`src/rtl/id_branch_resolve.sv`:
```
// MIPS ID stage: IF/ID register, 32-entry register file with write-through bypass, and branch/jump resolution.
// Define ID_DELAY_SLOT_EN to keep the instruction after a taken branch; by default it is squashed.
module id_branch_resolve #(
   parameter int WORD = 32,
   parameter int NREG = 32
) (
   input  logic            clk,
   input  logic            reset,
   input  logic [WORD-1:0] IR,
   input  logic [WORD-1:0] nPC,
   input  logic            stall,
   input  logic            RegWrite,
   input  logic [4:0]      WriteReg,
   input  logic [WORD-1:0] WriteData,
   output logic            PCSrc,
   output logic [WORD-1:0] BrDest,
   output logic            id_valid,
   output logic [WORD-1:0] id_nPC,
   output logic [5:0]      opcode,
   output logic [5:0]      funct,
   output logic [4:0]      rs,
   output logic [4:0]      rt,
   output logic [4:0]      rd,
   output logic [WORD-1:0] rdata1,
   output logic [WORD-1:0] rdata2,
   output logic [WORD-1:0] imm_ext
);

   localparam logic [5:0] OP_J   = 6'h02;
   localparam logic [5:0] OP_BEQ = 6'h04;
   localparam logic [5:0] OP_BNE = 6'h05;

   logic [WORD-1:0] id_ir_q, id_ir_d;
   logic [WORD-1:0] id_npc_q, id_npc_d;
   logic            id_valid_q, id_valid_d;
   logic [WORD-1:0] rf_q [NREG];
   logic            taken;

   // IF/ID pipeline register
   always_comb begin
      id_ir_d    = id_ir_q;
      id_npc_d   = id_npc_q;
      id_valid_d = id_valid_q;
      if (!stall) begin
`ifdef ID_DELAY_SLOT_EN
         id_ir_d    = IR;
         id_npc_d   = nPC;
         id_valid_d = 1'b1;
`else
         if (PCSrc) begin
            id_ir_d    = '0;
            id_npc_d   = nPC;
            id_valid_d = 1'b0;
         end else begin
            id_ir_d    = IR;
            id_npc_d   = nPC;
            id_valid_d = 1'b1;
         end
`endif
      end
   end

   always_ff @(posedge clk or negedge reset) begin
      if (!reset) begin
         id_ir_q    <= '0;
         id_npc_q   <= '0;
         id_valid_q <= 1'b0;
      end else begin
         id_ir_q    <= id_ir_d;
         id_npc_q   <= id_npc_d;
         id_valid_q <= id_valid_d;
      end
   end

   // Register file; entry 0 is never written, and reads of r0 are forced to zero anyway.
   always_ff @(posedge clk or negedge reset) begin
      if (!reset) begin
         for (int i = 0; i < NREG; i++) rf_q[i] <= '0;
      end else if (RegWrite && (WriteReg != 5'd0)) begin
         rf_q[WriteReg] <= WriteData;
      end
   end

   assign opcode   = id_ir_q[31:26];
   assign rs       = id_ir_q[25:21];
   assign rt       = id_ir_q[20:16];
   assign rd       = id_ir_q[15:11];
   assign funct    = id_ir_q[5:0];
   assign imm_ext  = {{(WORD-16){id_ir_q[15]}}, id_ir_q[15:0]};
   assign id_nPC   = id_npc_q;
   assign id_valid = id_valid_q;

   // Two read ports (gi=0 -> rs, gi=1 -> rt), each bypassing the same-cycle writeback.
   for (genvar gi = 0; gi < 2; gi++) begin : g_rp
      logic [4:0]      addr;
      logic [WORD-1:0] val;
      assign addr = (gi == 0) ? rs : rt;
      always_comb begin
         val = '0;
         if (addr != 5'd0) begin
            if (RegWrite && (WriteReg == addr)) val = WriteData;
            else                                val = rf_q[addr];
         end
      end
   end

   assign rdata1 = g_rp[0].val;
   assign rdata2 = g_rp[1].val;

   always_comb begin
      taken  = 1'b0;
      BrDest = id_npc_q;
      case (opcode)
         OP_BEQ: begin
            taken  = (rdata1 == rdata2);
            BrDest = id_npc_q + imm_ext;
         end
         OP_BNE: begin
            taken  = (rdata1 != rdata2);
            BrDest = id_npc_q + imm_ext;
         end
         OP_J: begin
            taken  = 1'b1;
            BrDest = {id_npc_q[WORD-1:WORD-6], id_ir_q[25:0]};
         end
         default: begin
            taken  = 1'b0;
            BrDest = id_npc_q;
         end
      endcase
   end

   // A stalled branch keeps its ID contents and redirects once the stall clears.
   assign PCSrc = id_valid_q & taken & ~stall;

endmodule

```
`config.mk`:
```
export PLATFORM = ihp-sg13g2
export DESIGN_NAME = id_branch_resolve
export DESIGN_NICKNAME = d
export VERILOG_FILES = /design/src/rtl/id_branch_resolve.sv
export SDC_FILE = /design/constraint.sdc
export NUM_CORES = 2
export LEC_CHECK = 0
export BUFFER_PORTS_ARGS = -buffer_cell sg13g2_buf_2
export CORE_MARGIN = 35
export CORE_UTILIZATION = 30
export CTS_BUF_LIST = sg13g2_buf_2 sg13g2_buf_4 sg13g2_buf_8
export CTS_CLUSTER_DIAMETER = 100
export CTS_CLUSTER_SIZE = 5
export DETAILED_ROUTE_END_ITERATION = 16
export GPL_ROUTABILITY_DRIVEN = 1
export SYNTH_ARGS = -nofsm -noshare
export SYNTH_HDL_FRONTEND = slang
export SYNTH_SLANG_ARGS = --single-unit
```
`constraint.sdc`:
```
create_clock -name clk -period 3.4 [get_ports clk]
set_input_delay 0.68 -clock clk [delete_from_list [all_inputs] [get_ports clk]]
set_output_delay 0.68 -clock clk [all_outputs]
set_load 0.005 [all_outputs]
```
==> run summary <==
========================================================================================
Global placer's final weighted congestion .................................        0.596
Worst EP arrival ..........................................................      3.46 ns
Number of placed I/O pins .................................................          294
Total wire length .........................................................   338,000 um
Number of violations of the max-capacitance limit .........................            0
Chip Width ................................................................       680 um
Number of instances in the synthesized netlist ............................        4,817
Req. time, crit path ......................................................      2.72 ns
Clock network latency to the later pin of the worst-skew pair .............      0.52 ns
Routed Antenna Nets .......................................................            0
Failing checks ............................................................ max-fanout violations, negative setup slack
Endpoint type of the worst setup path ..................................... primary output
Total half-perimeter wirelength after legalization and detailed placement .   263,000 um
Worst slew pin tran .......................................................      1.34 ns
Final period util .........................................................         122%
Number of synthesis warnings ..............................................            1
Post-Route Skew ...........................................................    0.0362 ns
Outcome ................................................................... complete, but fails checks
Sequential cell area in the final layout ..................................   0.0518 mm2
Worst reg-to-reg setup slack ..............................................      0.02 ns
Maximum fanout along the worst path .......................................            8
Start point of the worst min-delay path ...................................    rf_q[876]
Number of sinks handled by clock tree synthesis ...........................        1,057
Final setup violating endpoints ...........................................            1
Count of cells along the worst register-to-register path ..................           20
Vias per Instance .........................................................         7.90
Metal4 wirelength from detailed routing ...................................    24,900 um
Post-Syn Nets .............................................................        4,922
Crit. Startpoint ..........................................................  id_ir_q[21]
Post-placement worst setup slack ..........................................    -0.635 ns
First-pass GRT wire length ................................................   459,000 um
Longest Clk Path Bufs .....................................................            4
Synth Cell Area ...........................................................    0.112 mm2
Setup TNS .................................................................    -0.737 ns
Proportion of layout cells with a drive suffix above 1 ....................        17.7%
Number of buffers created by CTS ..........................................          263
Syn Area/Cell .............................................................     23.2 um2
Number of max-fanout violations in the final report .......................            1
Leakage power summed over all cells .......................................      16.1 uW
Metal2 routed wirelength after detailed routing ...........................   148,000 um
Via count .................................................................       47,300
Worst Setup EP ............................................................        PCSrc
Number of antenna violations at the first check in global routing .........            9
Post-layout nets ..........................................................        6,071
Seq cells post-synth ......................................................        1,057
Number of buffers inserted for hold repair after clock tree synthesis .....            0
Maximum ir drop on the vdd rail ...........................................    0.00581 V
Overall track demand over capacity in global routing ......................        9.01%
FF-to-FF Start ............................................................  id_ir_q[21]
Taps Inserted .............................................................            0
Clk root buf .............................................................. sg13g2_buf_8
Fill cells ................................................................       22,800
Relative slew slack .......................................................        46.7%
Area growth from synthesis to layout ......................................        12.2%
Core area .................................................................    0.369 mm2
Number of DRC markers after the initial detailed-route iteration ..........        4,137
Power Dens Cells ..........................................................   310 mW/mm2
Sequential share of the synthesized area ..................................        46.4%
Vertical die dimension ....................................................       680 um
Endpoint of the lowest-slack register-to-register path ....................  id_ir_q[21]
IO buf count ..............................................................          293
Count of cell types in the netlist ........................................           39
Die area ..................................................................    0.462 mm2
Flip-flop cell with the highest count after synthesis ..................... sg13g2_dfrbpq_1
Worst setup margin ........................................................    -0.737 ns
Kind of start point of the critical path ..................................         flop
Clock-pin slew on the worst setup and hold paths ..........................      0.03 ns
Min-Delay Path Class ......................................................   reg -> reg
Number of global-route vias before repair .................................       47,800
Final critical path time including I/O delays and setup ...................      4.14 ns
Maximum number of pins on one net before global-route repair ..............           17
Number of slew-limit violations in the final report .......................            0
Max Clk Rate ..............................................................    0.242 GHz
Total congestion overflow .................................................            0
Final routed DRC violation total ..........................................            0
Final Hold Fails ..........................................................            0
Final standard cell utilization of the core ...............................        34.0%
RSZ-0062 raised after global routing ......................................          yes
Area of the multi-input gates .............................................   0.0520 mm2
Initial Util ..............................................................        30.3%
Post-route total power ....................................................    38,900 uW
Critical Setup Path Class .................................................   reg -> out
Average wire length per cell after detail routing .........................      56.4 um
Routed length on Metal3 ...................................................   163,000 um
Number of cell rows .......................................................          160
Number of iterations in the first detailed-routing pass ...................            5
Hold_ws ...................................................................     0.301 ns
H-tree Lvls ...............................................................            5
CTS tree ..................................................................        built
========================================================================================
cell families after synthesis:
family	after synthesis	synth area share (%)
and+or+nand+nor	902	7.36
DFF	1057	46.4
muxes	1605	33.8
xor gates and xnor gates	44	0.572
buffers and inverters	712	7.20
AOI/OAI and AO/OA	497	4.67
cells in the final DEF (no fill, tap or decap), types with 48 or more instances in the layout:
cell type / instances
sg13g2_mux2_1: 1172
sg13g2_dfrbpq_1: 1046
sg13g2_buf_1: 838
sg13g2_buf_2: 496
sg13g2_mux4_1: 433
sg13g2_buf_8: 355
sg13g2_o21ai_1: 207
sg13g2_nor2_1: 203
sg13g2_nand2_1: 156
sg13g2_buf_4: 103
sg13g2_a21oi_1: 89
sg13g2_a22oi_1: 85
sg13g2_nand2b_1: 83
sg13g2_a221oi_1: 79
sg13g2_nor3_1: 68
sg13g2_inv_1: 65
sg13g2_nor2b_1: 64
sg13g2_nand3_1: 56
sg13g2_and2_1: 48
worst max-delay path: stages, from the launching register on:
cell and delay (ns):
sg13g2_dfrbpq_2 0.20, sg13g2_buf_16 0.10, sg13g2_buf_16 0.08, sg13g2_buf_4 0.13, sg13g2_buf_8 0.11, sg13g2_buf_2 0.15
sg13g2_mux4_1 0.17, sg13g2_mux4_1 0.28, sg13g2_and3_1 0.12, sg13g2_a221oi_1 0.13, sg13g2_xor2_1 0.14, sg13g2_nor3_2 0.11
sg13g2_buf_2 0.13, sg13g2_nand4_1 0.15, sg13g2_nor4_2 0.40, sg13g2_buf_8 0.18, sg13g2_and4_1 0.15, sg13g2_or3_1 0.12
sg13g2_buf_2 0.10
registers in the layout (all words and copies together) (netlist names):
register	flops
rf_q	992
id_ir_q	32
id_nPC	32
id_valid	1
timing repair:
| item | CTS | global route |
|---|---|---|
| resized for setup | 60 | 62 |
| setup endpoints to repair | 55 | 60 |
| setup buffers | 37 | 17 |
| pin swaps | 27 | 50 |
routing by layer:
layer | part of all wire [%] | global-route usage (%)
Metal4 | 7.4 | 1.14
Metal2 | 44 | 19.4
Metal5 | 0.45 | 0.0556
Metal3 | 48 | 15.9
per-stage QoR:
step	area [um2]	std cells
3_3_place_gp	118000	5647
3_5_place_dp	118000	5649
4_1_cts	125000	5966
6_report	125000	5985
2_1_floorplan	112000	4817
5_1_grt	125000	5985
worst min-delay path by stage:
stage	slack (ns)	end	depth (start not counted)
2_1_floorplan	0.27	rf_q[909]	2
3_3_place_gp	0.28	rf_q[879]	2
3_5_place_dp	0.29	rf_q[908]	2
4_1_cts	0.30	rf_q[908]	2
5_1_grt	0.28	rf_q[355]	2
6_report	0.30	rf_q[876]	2
Yosys cell counts, types with 6 or more instances:
master / count / share of area, %
sg13g2_and4_1: 10 / 0.13
sg13g2_buf_1: 386 / 2.5
sg13g2_nor2_1: 205 / 1.3
sg13g2_o21ai_1: 207 / 1.7
sg13g2_buf_16: 7 / 0.28
sg13g2_dfrbpq_1: 1057 / 46
sg13g2_a21o_1: 27 / 0.31
sg13g2_nand2b_1: 84 / 0.68
sg13g2_nor4_1: 39 / 0.38
sg13g2_nor3_2: 6 / 0.088
sg13g2_mux2_1: 1172 / 19
sg13g2_a221oi_1: 79 / 1.0
sg13g2_and2_1: 49 / 0.40
sg13g2_xnor2_1: 31 / 0.40
sg13g2_nor2b_1: 64 / 0.52
sg13g2_or2_1: 40 / 0.33
sg13g2_nand4_1: 38 / 0.37
sg13g2_inv_1: 63 / 0.31
sg13g2_or3_1: 13 / 0.15
sg13g2_nand3b_1: 12 / 0.14
sg13g2_xor2_1: 13 / 0.17
sg13g2_buf_4: 59 / 0.77
sg13g2_nand3_1: 56 / 0.46
sg13g2_buf_8: 133 / 2.8
sg13g2_a22oi_1: 85 / 0.83
sg13g2_mux4_1: 433 / 15
sg13g2_nor3_1: 76 / 0.62
sg13g2_nor4_2: 21 / 0.41
sg13g2_buf_2: 60 / 0.49
sg13g2_and3_1: 14 / 0.16
sg13g2_nand2_1: 161 / 1.0
sg13g2_a21oi_1: 95 / 0.77
cell type report:
class                      instances  area share, %
multi-input combinational       3048           41.5
antenna                            4         0.0174
clock buffer                     275           5.18
clock inverter                     5         0.0246
sequential                      1057           41.4
timing repair buffer            1529           11.6
inverter                          67          0.301
power by group:
| group | total, uW | switching, uW | internal, uW |
|---|---|---|---|
| Combinational | 7980 | 3750 | 4230 |
| Clock | 9780 | 3840 | 5930 |
| Sequential | 21100 | 1250 | 19900 |
| Total | 38900 | 8840 | 30000 |
Note: power is estimated with default switching activity, not from simulation.
